`src/rtl/dc_ipu_pixel_sink.sv`:
```
// dc_ipu_pixel_sink: first-word-fall-through output FIFO that tags
// filtered pixels with sof/eol/eof from latched frame dimensions.
module dc_ipu_pixel_sink #(
  parameter int COLOR_WIDTH = 8,
  parameter int DEPTH       = 16,
  parameter int DIM_WIDTH   = 12
) (
  input  logic                     clk,
  input  logic                     reset,
  input  logic [DIM_WIDTH-1:0]     cfg_width,
  input  logic [DIM_WIDTH-1:0]     cfg_height,
  input  logic                     in_valid,
  output logic                     in_ready,
  input  logic [3*COLOR_WIDTH-1:0] in_pixel,
  output logic                     out_valid,
  input  logic                     out_ready,
  output logic [3*COLOR_WIDTH-1:0] out_pixel,
  output logic                     out_sof,
  output logic                     out_eol,
  output logic                     out_eof,
  output logic [$clog2(DEPTH):0]   level,
  output logic                     frame_done,
  output logic                     cfg_err
);

  localparam int PW = 3 * COLOR_WIDTH;
  localparam int AW = $clog2(DEPTH);
  localparam int EW = PW + 3;
  localparam logic [AW:0] LVL_FULL = (AW + 1)'(DEPTH);

  typedef enum logic {
    IDLE,
    RUN
  } state_t;

  state_t state_q, state_d;

  logic [EW-1:0]        mem [DEPTH];
  logic [EW-1:0]        head;
  logic [AW-1:0]        wr_ptr, rd_ptr;
  logic [AW:0]          level_q;
  logic [DIM_WIDTH-1:0] w_q, h_q;
  logic [DIM_WIDTH-1:0] w_m1, h_m1;
  logic [DIM_WIDTH-1:0] x_q, y_q, x_d, y_d;
  logic                 frame_done_q;
  logic                 full, push, pop;
  logic                 tag_sof, tag_eol, tag_eof;

  assign w_m1 = w_q - 1'b1;
  assign h_m1 = h_q - 1'b1;

  assign full      = (level_q == LVL_FULL);
  assign out_valid = (level_q != '0);
  assign cfg_err   = (state_q == IDLE) && ((w_q == '0) || (h_q == '0));

  // Hold input off while the frame_done pulse of the previous frame is out
  assign in_ready = ~full & ~cfg_err &
                    ~((state_q == IDLE) & frame_done_q);

  assign push = in_valid & in_ready;
  assign pop  = out_valid & out_ready;

  assign head = mem[rd_ptr];
  assign {out_eof, out_eol, out_sof, out_pixel} = out_valid ? head : '0;

  assign level      = level_q;
  assign frame_done = frame_done_q;

  always_comb begin
    state_d = state_q;
    x_d     = x_q;
    y_d     = y_q;
    tag_sof = (state_q == IDLE);
    tag_eol = (x_q == w_m1);
    tag_eof = tag_eol && (y_q == h_m1);
    if (push) begin
      if (tag_eof) begin
        x_d     = '0;
        y_d     = '0;
        state_d = IDLE;
      end else if (tag_eol) begin
        x_d     = '0;
        y_d     = y_q + 1'b1;
        state_d = RUN;
      end else begin
        x_d     = x_q + 1'b1;
        state_d = RUN;
      end
    end
  end

  always_ff @(posedge clk) begin
    if (push) begin
      mem[wr_ptr] <= {tag_eof, tag_eol, tag_sof, in_pixel};
    end
  end

  always_ff @(posedge clk) begin
    if (reset) begin
      state_q      <= IDLE;
      x_q          <= '0;
      y_q          <= '0;
      w_q          <= '0;
      h_q          <= '0;
      wr_ptr       <= '0;
      rd_ptr       <= '0;
      level_q      <= '0;
      frame_done_q <= 1'b0;
    end else begin
      state_q <= state_d;
      x_q     <= x_d;
      y_q     <= y_d;
      if (state_q == IDLE) begin
        w_q <= cfg_width;
        h_q <= cfg_height;
      end
      if (push) begin
        wr_ptr <= wr_ptr + 1'b1;
      end
      if (pop) begin
        rd_ptr <= rd_ptr + 1'b1;
      end
      unique case ({push, pop})
        2'b10:   level_q <= level_q + 1'b1;
        2'b01:   level_q <= level_q - 1'b1;
        default: level_q <= level_q;
      endcase
      frame_done_q <= pop & head[EW-1];
    end
  end

endmodule

```
`config.mk`:
```
export PLATFORM = asap7
export DESIGN_NAME = dc_ipu_pixel_sink
export DESIGN_NICKNAME = d
export VERILOG_FILES = /design/src/rtl/dc_ipu_pixel_sink.sv
export SDC_FILE = /design/constraint.sdc
export NUM_CORES = 1
export LEC_CHECK = 0
export BUFFER_PORTS_ARGS = -buffer_cell BUFx2_ASAP7_75t_R
export CAP_MARGIN = 5
export CORE_ASPECT_RATIO = 1.25
export CORE_UTILIZATION = 30
export CORNER = WC
export DETAILED_ROUTE_END_ITERATION = 12
export GPL_TIMING_DRIVEN = 0
export HOLD_SLACK_MARGIN = 8.0
export MAX_ROUTING_LAYER = M5
export PLACE_DENSITY = 0.46
export SETUP_SLACK_MARGIN = 2.0
export SYNTH_ARGS = -nofsm -noshare
export SYNTH_HDL_FRONTEND = slang
export SYNTH_SLANG_ARGS = --single-unit
```
`constraint.sdc`:
```
# times in ps, capacitances in fF
create_clock -name clk -period 650 [get_ports clk]
set_input_delay 65 -clock clk [delete_from_list [all_inputs] [get_ports clk]]
set_output_delay 65 -clock clk [all_outputs]
set_load 2 [all_outputs]
```
# Word level (Yosys, flattened, before mapping)
# Memory sizes are Yosys's and may differ from the RTL's. A register that Yosys moved wholly into a read port is not among the register bits.
# Index checks and enable logic that the tools add are counted.
# op_classes
eq_ne,5
mux,11
reduce_logical,9
n_addsub,8
bitwise,10
# ops
operator,count
12-bit 2-to-1 mux,4
27-bit 2-to-1 mux,1
"12-bit by 1-bit adder with 12-bit output, second input constant",2
12-bit == test,2
12-bit logical NOT,2
"12-bit by 1-bit subtractor with 12-bit output, second input constant",2
5-bit one-hot mux with 2 select lines,1
"4-bit by 1-bit adder with 4-bit output, second input constant",2
4-bit 2-to-1 mux,2
1-bit AND,6
"5-bit by 1-bit adder with 5-bit output, second input constant",1
"5-bit == test, second input constant",1
5-bit nonzero test,1
"5-bit by 1-bit subtractor with 5-bit output, second input constant",1
1-bit NOT,4
2-bit nonzero test,2
1-bit 2-to-1 mux,3
"2-bit by 1-bit == test with 1-bit output, second input constant",1
"2-bit == test, second input constant",1
1-bit logical AND,2
2-bit AND reduction,1
1-bit logical OR,1
# totals
mem_bits_rw,432
reg_bits,63
out_inout_bits,36
memories,1
# mem_list
memory,words,word_bits,read_ports,rd_ports_with_merged_regs,write_ports,line,source
mem,16,27,1,1,1,38,logic [EW-1:0] mem [DEPTH];

# Logic depth before layout (Yosys ltp)
# Gate-level depths: netlist (run 1).
# depth
word_depth,9
ltp_mapped,14
depth_no_buf,11

# Least setup slack after synthesis (run 1)
# Ideal clock, no wire load.
# synth_timing
kind,register -> register
from,register h_q[5]
to,"register level_q[3], in the netlist level[3]"
arrival_ps,646.6
synth_period_minus_slack_ps,655.2
path_stages_with_launch,15
n_path_buf,3
path_slack_ps,-5.2
path_cell_list,DFFHQNx1 > BUFx6f > AND4x1 > BUFx6f > AND5x2 > OR4x1 > BUFx3 > AND2x2 > FAx1 > INVx1 > FAx1 > AND3x1 > AO21x1 > XNOR2x2 > AND2x2
# synth_between
elab_chain_len,9
elab_cells_between_ends,11
classes_between,eq/ne (2); mux (1); bitwise (4); reduce/logical (4)
# synth_lines
item,line,source
"start, declared",42,"logic [DIM_WIDTH-1:0] w_q, h_q;"
"start signal, assigned",115,h_q <= cfg_height;
12-bit logical NOT (*),54,assign cfg_err = (state_q == IDLE) && ((w_q == '0) || (h_q == '0));
1-bit logical OR (*),54,
1-bit logical AND (*),54,
1-bit NOT (*),57,assign in_ready = ~full & ~cfg_err &
1-bit AND (*) (2 in a row),57,
1-bit AND (*),60,assign push = in_valid & in_ready;
2-bit by 1-bit == test with 1-bit output / 2-bit == test (equally long branches),123,"unique case ({push, pop})"
5-bit one-hot mux with 2 select lines / 2-bit nonzero test (equally long branches),-,
"end signal, assigned",124,2'b10: level_q <= level_q + 1'b1;
"end signal, assigned",125,2'b01: level_q <= level_q - 1'b1;
"end signal, assigned",126,default: level_q <= level_q;
"end, declared",41,logic [AW:0] level_q;
# Mark *: on every way between the ends. The rest lies on a longest branch, timed or not.
# A chain may end at the register's enable or synchronous reset.

==> flow_summary.yaml, run 1 <==
timing:
  setup_ws_ps: -27.0
  finalSetupViolCount: 27
  skew_ps: 18.8
  tightest_slew_ps: 175
  report.final.hold_viol_count: 0
  fin_crit_sh: 1.04
  timing.hold.ws_ps: 19.0
  max_freq_mhz: 1480
  rsz0062_at_grt: "yes"
  relSlewSlack: 0.454
  final_max_slew_viol_count: 0
  timing.final.crit_period_ps: 677
layout:
  syn_to_final_growth_pct: 15.0
  fin_area_um2: 413
  fin_nets: 3204
  drive_above_1_share: 0.441
  n_antenna_cell: 0
  n_fill_cell: 5629
  fin_util: 0.348
  stdcell_count: 3530
floorplan:
  coreArea_um2: 1180
  fp.dieW_um: 32.9
  initial_core_util: 0.303
  io_pins: 88
  die_h_um: 40.7
  die-area_um2: 1340
  row_count: 142
routing:
  via_per_inst: 7.63
  totalWireLength_um: 11300
  wl_per_cell_um: 3.20
  drc: 0
  vias: 26917
  dr.pass1.iters: 4
  drt_iter0_drc: 561
  ant_nets: 0
pwr:
  p_per_area_nw_per_um2: 7230
  clockPowerShare: 0.205
  total_power_mw: 2.98
  swShare: 0.313
  p_seq_frac: 0.345
  total_leakage_power_nw: 5410
  intPower_mw: 2.04
  p_comb_frac: 0.451
  ir_worst_vdd_mv: 3.14
  p_sw_uw: 933
synth:
  synth_cells: 2861
  syn_avg_cell_area_um2: 0.125
  mappedNetlistNets: 2915
  yosysSeqAreaShare: 0.406
  syn_area_um2: 359
  synth_cell_types: 37
  ys_ff_latch: 499
  yosys_warnings: 1
critical_path:
  crit_slowest_cell: "DFFHQNx1"
  cp_top_family: "buffers and inverters"
  critPathKind: "reg -> out"
  crit_fanout: 7
  r2r_setup_slack_ps: 6
  cp_data_required_time_ps: 585
  worstPathCellList: "BUFx6f > BUFx12f > BUFx12f > NAND2x1 > OA211x2 > OR3x1 > AND3x1 > OA21x2 > BUFx6f"
  cp_slowest_stage_delay_ps: 87
  cp.buffers_inverters: 4
  endpoint_kind: "output port"
  worstSetupStartpointType: "register"
  worstPathArrival_ps: 612
  rr_startpoint: "state_q"
placed_design:
  dp.cells: 3303
  placed_area_um2: 375
  port_buffers: 86
  hpwl_um: 8550
  gp_congestion: 0.680
clock_tree:
  cts_tree: "built"
  htreeDepth: 1
  clock_latency_ps: 153
  clkTransAtPathRegs_ps: 27
  cts.sinks: 499
  cts-buffers-inserted: 30
  clockRootBuffer: "BUFx8"
  clock_path_buffers: 3
status:
  violations: "negative setup slack"
  status: "finished, violations left"
grt:
  track_usage: 0.127
  grt_pass1_wl_um: 15600
  grt_max_degree: 24
  grt_pass1_vias: 23987
  grt_overflow_total: 0
flow_run:
  drv_cap: 0
worst_hold_path:
  hold_class: "in -> reg"
  hold_path.startpoint: "in_valid"
## worst paths after layout
check / to / cells past startpoint
worst max-delay path: out_pixel[2] / 9
worst min-delay path: state_q / 4
worst max register to register: level[3] / 13
worst min register to register: mem[15][23] / 2
## state kept, by name (all words and copies together), names as in the netlist, named ones only
name        flops
y_q            12
level           5
h_q            12
x_q            12
w_q            12
rd_ptr          4
frame_done      1
state_q         1
wr_ptr          4
mem           432
## cells in the mapped netlist, drive strengths merged
library cell,instances,area share
AND2,31,0.0076
AND3,78,0.019
AND4,14,0.0041
AND5,9,0.0034
AO21,209,0.051
AO22,2,0.00073
AO221,1,0.00041
AO31,3,0.0020
AO32,5,0.0016
AO33,1,0.00041
AOI21,14,0.0046
AOI211,1,0.00049
AOI221,2,0.0011
BUF,273,0.057
DFFHQN,499,0.41
FA,2,0.0011
INV,262,0.032
NAND2,529,0.13
NAND3,4,0.0018
NOR2,28,0.0068
NOR3,2,0.00089
OA21,460,0.13
OA211,244,0.079
OA31,1,0.00061
OAI21,6,0.0020
OR2,4,0.00098
OR3,104,0.025
OR4,14,0.0040
OR5,11,0.0036
XNOR2,27,0.012
XOR2,21,0.0094
## through the flow
stage | setup TNS (ps) | setup WS, ps
final | -465 | -27.0
after global routing | -999 | -42.3
after CTS | -650 | -29.4
after detailed placement | -2441 | -64.8
after global placement | -2234 | -60.4
after floorplan | 0 | 2.44
## cells by family after synthesis
logic type / Yosys count / synth area share
xor gates and xnor gates: 48 / 0.0215
and+or+nand+nor: 828 / 0.207
AOI/OAI and AO/OA: 949 / 0.275
adders and majority gates: 2 / 0.00114
buffers and inverters: 535 / 0.0893
DFF: 499 / 0.406
## power groups by stage
stage          Clock [mW]  Combinational [mW]  Sequential, mW
4_1_cts             0.615                1.30            1.03
3_5_place_dp            0                1.20            1.06
2_1_floorplan           0               0.961            1.05
3_3_place_gp            0                1.20            1.06
6_report            0.610                1.34            1.03
5_1_grt             0.638                1.40            1.04
## cells in the final DEF (no fill, tap or decap), drive strengths merged, types with 6 or more instances in the layout
| cell | instances |
|---|---|
| BUF | 578 |
| NAND2 | 529 |
| DFFHQN | 499 |
| OA21 | 460 |
| INV | 269 |
| OA211 | 244 |
| AO21 | 209 |
| OR3 | 104 |
| AND3 | 78 |
| AND2 | 31 |
| NOR2 | 28 |
| XNOR2 | 27 |
| XOR2 | 21 |
| OR4 | 14 |
| AOI21 | 14 |
| AND4 | 14 |
| OR5 | 11 |
| AND5 | 9 |
| OAI21 | 6 |
## routing by layer
layer / wire, um / GRT usage / vias to the layer above
M1: - / - / 10167
M6: 0 / - / 0
M3: 6040 / 0.223 / 1233
M4: 761 / 0.0192 / 112
M2: 4340 / 0.215 / 15405
M7: 0 / - / -
M5: 149 / 0.0113 / 0
## tightest hold or removal path, stage by stage
cell	delay [ps]
BUFx2	23
BUFx2	34
AND2x2	37
OA21x2	36
## timing repair
| action | in CTS | in global routing |
|---|---|---|
| hold buffers | 102 | 0 |
| endpoints found under the hold margin | 180 | 0 |
| endpoints found under the setup margin | 246 | 205 |
| setup buffers | 39 | 22 |
| gates cloned | 3 | 5 |
| gates resized for setup | 207 | 89 |
| pin swaps | 24 | 21 |
## area by class of cell
class / count / area (um2) / area share
Clock buffer: 48 / 13.1 / 0.0317
Buffer: 273 / 27.2 / 0.0659
Tap cell: 356 / 10.4 / 0.0252
Timing Repair Buffer: 257 / 21.8 / 0.0529
Inverter: 262 / 11.6 / 0.0280
Clock inverter: 8 / 0.977 / 0.00237
Sequential cell: 499 / 146 / 0.353
Multi-Input combinational cell: 1827 / 182 / 0.441
Note: power is estimated with default switching activity, not from simulation.
==> run 2: changes to the inputs <==
--- a/config.mk
+++ b/config.mk
@@ -14,7 +14,6 @@
 export GPL_TIMING_DRIVEN = 0
 export HOLD_SLACK_MARGIN = 8.0
 export MAX_ROUTING_LAYER = M5
-export PLACE_DENSITY = 0.46
 export SETUP_SLACK_MARGIN = 2.0
 export SYNTH_ARGS = -nofsm -noshare
 export SYNTH_HDL_FRONTEND = slang
==> flow_summary.yaml, run 2 (same netlist as run 1, synthesis figures left out) <==
status:
  status: "finished, violations left"
  violations: "negative setup slack"
layout:
  n_antenna_cell: 0
  largest_reg_flops: 432
  largest-register: "mem"
  layout_common_cells: "NAND2x1 (520), DFFHQNx1 (499), OA21x2 (460)"
  fin_nets: 3176
  drive_above_1_share: 0.436
  final_common_cell: "NAND2x1"
  syn_to_final_growth_pct: 13.8
grt:
  track_usage: 0.116
  grt_pass1_wl_um: 14500
  grt_max_degree: 22
  grt_overflow_total: 0
  grt_pass1_vias: 23066
timing:
  report.final.hold_viol_count: 0
  rsz0062_at_grt: "yes"
  finalSetupViolCount: 27
  relSlewSlack: 0.509
  tightest_slew_ps: 157
  max_freq_mhz: 1500
  fin_crit_sh: 1.03
  skew_ps: 16.8
  setup_ws_ps: -18.6
  fin_tns_setup_ps: -300
  final_max_slew_viol_count: 0
  timing.hold.ws_ps: 18.7
  timing.final.crit_period_ps: 669
clock_tree:
  clockRootBuffer: "BUFx8"
  cts-buffers-inserted: 31
  clkTransAtPathRegs_ps: 24
  clock_latency_ps: 150
  htreeDepth: 1
  cts.sinks: 499
  cts_tree: "built"
  clock_path_buffers: 3
critical_path:
  cp.buffers_inverters: 4
  worstSetupEndpoint: "out_pixel[0]"
  rr_startpoint: "w_q[0]"
  endpoint_kind: "output port"
  crit_fanout: 8
  path_depth: 9
  r2r_end: "level[3]"
  rr_worst_depth: 13
  worstSetupStartpointType: "register"
  cp_top_family: "compound AO/OA/AOI/OAI gates"
  worstPathArrival_ps: 604
  crit_slowest_cell: "DFFHQNx1"
  worstPathCellList: "BUFx3 > BUFx12f > BUFx6f > NAND2x1 > OA211x2 > OR3x1 > OA211x2 > OA21x2 > BUFx2"
  cpMostUsedCell: "OA211x2"
  critPathKind: "reg -> out"
  r2r_setup_slack_ps: 5
  cp_slowest_stage_delay_ps: 87
  cp_data_required_time_ps: 585
floorplan:
  coreArea_um2: 1180
  die_h_um: 40.7
  fp.dieW_um: 32.9
  initial_core_util: 0.303
  die-area_um2: 1340
  io_pins: 88
  row_count: 142
routing:
  dr.pass1.iters: 4
  vias: 26388
  drc: 0
  ant_nets: 0
  wl_per_cell_um: 2.92
  totalWireLength_um: 10200
  drt_iter0_drc: 558
  via_per_inst: 7.54
worst_hold_path:
  hold_path.startpoint: "cfg_width[3]"
  hold_class: "in -> reg"
pwr:
  p_per_area_nw_per_um2: 7180
  total_leakage_power_nw: 5300
  ir_worst_vdd_mv: 2.81
placed_design:
  port_buffers: 86
  gp_congestion: 0.707
  hpwl_um: 7560
flow_run:
  drv_cap: 0
==> run 2: tightest hold or removal path, stage by stage <==
cell     delay, ps
BUFx2           23
BUFx2           27
OA211x2         46
BUFx2           29
==> run 2: cell type report <==
class | count | area (um2)
fillers | 5567 | 776
multi-input cells | 1827 | 182
flip-flops and latches | 499 | 146
plain buffers | 273 | 26.5
repair buffers | 228 | 19.2
clock buffers | 50 | 12.1
inverters | 262 | 11.5
well taps | 356 | 10.4
clock inverters | 7 | 0.816
==> run 2: how the worst min path moves through the flow <==
stage,to,slack (ps),depth (start not counted)
final,w_q[3],19,4
after floorplan,mem[14][0],82,1
after detailed placement,mem[15][11],97,2
after global routing,w_q[2],8,4
after CTS,w_q[3],8,4
after global placement,mem[6][25],97,2
==> run 2: through the flow <==
step	power (mW)	cell area (um2)	instances	setup slack (ps)	util
final	2.93	408	3502	-18.6	0.345
after global routing	3.01	408	3502	-31.9	0.345
after CTS	2.91	406	3487	-17.2	0.342
after detailed placement	2.24	375	3303	-48.3	0.317
after global placement	2.24	375	3303	-46.1	0.317
after floorplan	2.01	359	2861	2.44	-
==> run 2: report_power, final <==
| part | leakage, nW | switching [mW] | internal [mW] |
|---|---|---|---|
| registers | 1510 | 0.0819 | 0.946 |
| clock network | 267 | 0.264 | 0.308 |
| logic | 3520 | 0.568 | 0.757 |
==> run 2: layer usage <==
| layer | global-route usage | routed length, um |
|---|---|---|
| M2 | 0.206 | 4050 |
| M3 | 0.189 | 5120 |
| M4 | 0.0226 | 923 |
| M5 | 0.0109 | 158 |
| M6 | - | 0 |
| M7 | - | 0 |
==> run 2: what timing repair did <==
item / CTS / global route
pin swaps: 16 / 17
gates resized for setup: 227 / 34
setup buffers: 24 / 13
hold buffers: 98 / 1
hold endpoints to repair: 178 / 1
setup endpoints to repair: 133 / 116
gates cloned: 5 / 1
==> run 3: changes to the inputs <==
--- a/config.mk
+++ b/config.mk
@@ -5,12 +5,14 @@
 export SDC_FILE = /design/constraint.sdc
 export NUM_CORES = 1
 export LEC_CHECK = 0
+export ABC_AREA = 1
 export BUFFER_PORTS_ARGS = -buffer_cell BUFx2_ASAP7_75t_R
 export CAP_MARGIN = 5
 export CORE_ASPECT_RATIO = 1.25
 export CORE_UTILIZATION = 30
 export CORNER = WC
 export DETAILED_ROUTE_END_ITERATION = 12
+export GPL_ROUTABILITY_DRIVEN = 0
 export GPL_TIMING_DRIVEN = 0
 export HOLD_SLACK_MARGIN = 8.0
 export MAX_ROUTING_LAYER = M5
==> flow_summary.yaml, run 3 <==
synth:
  yosysMostFrequentCell: "AO21x1"
  ys_async_sr_fraction: 0
  yosysSeqAreaShare: 0.420
  yosys_most_used_dff: "DFFHQNx1"
  synth_top_cells_by_area: "DFFHQNx1 (42%), AO21x1 (17%), OA21x2 (11%), NAND2x1 (10%), NOR2x1 (4.3%)"
  synth_compound_area_frac: 0.308
  synth_top_area_share: 0.420
  mappedNetlistNets: 2751
  synth_cells: 2697
  yosys_warnings: 1
  synth-xor-area-share: 0.0185
  synth_commonest_cells: "AO21x1 (671), DFFHQNx1 (499), NAND2x1 (397), OA21x2 (365), BUFx2 (180)"
  syn_area_um2: 347
  syn_avg_cell_area_um2: 0.129
  synth_fa_ha_area_frac: 0.00118
  synth_cell_types: 31
  ys_ff_latch: 499
  yosys.area.top_type: "DFFHQNx1"
  synth_comb_area_leader: "compound AO/OA/AOI/OAI gates"
  synthSimpleGateAreaFrac: 0.192
timing:
  fin_crit_sh: 1.02
  skew_ps: 16.0
  tightest_slew_ps: 210
  timing.hold.ws_ps: 16.3
  setup_ws_ps: -15.7
  rsz0062_at_grt: "yes"
  final_max_slew_viol_count: 0
  max_freq_mhz: 1500
  report.final.hold_viol_count: 0
  timing.final.crit_period_ps: 666
  finalSetupViolCount: 16
  relSlewSlack: 0.343
  fin_tns_setup_ps: -89.9
layout:
  layout_common_cells: "AO21x1 (669), DFFHQNx1 (499), NAND2x1 (392)"
  final_common_cell: "AO21x1"
  fin_nets: 3029
  largest-register: "mem"
  n_antenna_cell: 0
  drive_above_1_share: 0.342
  fin_area_um2: 390
  regArea_um2: 146
  n_fill_cell: 5424
  syn_to_final_growth_pct: 12.6
  largest_reg_flops: 432
  multi_input_area_um2: 181
critical_path:
  worstSetupStartpointType: "register"
  cp_data_required_time_ps: 585
  worstPathArrival_ps: 601
  endpoint_kind: "output port"
  crit_fanout: 10
  critPathKind: "reg -> out"
clock_tree:
  clock_path_buffers: 3
  cts_tree: "built"
  htreeDepth: 1
  clkTransAtPathRegs_ps: 24
  clockRootBuffer: "BUFx8"
  cts.sinks: 499
  cts-buffers-inserted: 27
  clock_latency_ps: 147
routing:
  wl_per_cell_um: 2.92
  via_per_inst: 7.51
  drc: 0
  ant_nets: 0
  dr.pass1.iters: 4
  vias: 25115
  totalWireLength_um: 9760
  drt_iter0_drc: 432
pwr:
  p_per_area_nw_per_um2: 6480
  total_leakage_power_nw: 5320
  ir_worst_vdd_mv: 2.49
status:
  status: "finished, violations left"
  violations: "negative setup slack"
flow_run:
  drv_cap: 0
grt:
  grt_pass1_vias: 22304
  grt_overflow_total: 0
  grt_pass1_wl_um: 13900
  track_usage: 0.114
  grt_max_degree: 24
placed_design:
  port_buffers: 86
  hpwl_um: 7160
  placed_area_um2: 363
floorplan:
  die_h_um: 40.0
  die-area_um2: 1300
  io_pins: 88
  coreArea_um2: 1150
  fp.dieW_um: 32.4
  row_count: 140
  initial_core_util: 0.302
worst_hold_path:
  hold_class: "in -> reg"
## run 3: final cells by class
class / count / area share
multi-input combinational: 1892 / 0.464
inverter: 86 / 0.0105
sequential: 499 / 0.373
buffer: 218 / 0.0500
clock buffer: 47 / 0.0274
clock inverter: 2 / 0.000560
timing repair buffer: 251 / 0.0488
tap: 351 / 0.0262
## run 3: report_power, final
part / switching [mW] / total, mW / internal, mW
Clock: 0.248 / 0.513 / 0.264
Combinational: 0.505 / 1.01 / 0.502
Sequential: 0.0773 / 1.01 / 0.928
Total: 0.831 / 2.53 / 1.69
## run 3: worst paths after layout
| kind | endpoint | cells after the start | startpoint | slack (ps) |
|---|---|---|---|---|
| hold / removal | frame_done | 4 | out_ready | 16 |
| setup reg to reg | level[3] | 17 | h_q[4] | 11 |
| hold reg to reg | mem[11][26] | 2 | mem[11][26] | 94 |
| setup / recovery | out_pixel[21] | 10 | register | -16 |
## run 3: per-stage QoR
step                instances   util  worst slack, ps  power (mW)
CTS                      3321  0.338            -13.9        2.52
floorplan                2697      -            -93.9        1.76
global placement         3134  0.317             -157        1.97
finish                   3346  0.340            -15.7        2.53
global route             3346  0.340            -31.6        2.60
detailed placement       3134  0.317             -159        1.97
## run 3: critical path: stages, from the launching register on
cell      delay, ps
DFFHQNx1         80
BUFx6f           38
INVx8            22
BUFx12f          37
BUFx6f           37
AO21x1           37
AO21x1           33
AO21x1           37
AO21x1           48
AOI21x1          30
BUFx3            38
## run 3: logic make-up after synthesis
kind of cell | after synthesis
XOR/XNOR | 40
AO/OA/AOI/OAI | 1128
AND/OR/NAND/NOR | 721
adder cells (fa/ha/maj) | 2
flip-flops | 499
buffers and inverters | 307
## run 3: timing repair
| action | in CTS | in global routing |
|---|---|---|
| pin swaps | 15 | 20 |
| setup buffers | 32 | 24 |
| gates resized for setup | 135 | 27 |
| hold buffers | 109 | 0 |
| endpoints found under the setup margin | 474 | 289 |
| gates cloned | 0 | 1 |
| endpoints found under the hold margin | 177 | 0 |
## run 3: per-layer routing
layer	up-vias	track usage	routed length (um)
M2	14376	0.202	3870
M5	0	0.0108	133
M3	1048	0.199	5210
M1	9579	-	-
M6	0	-	0
M4	112	0.00888	543
M7	-	-	0
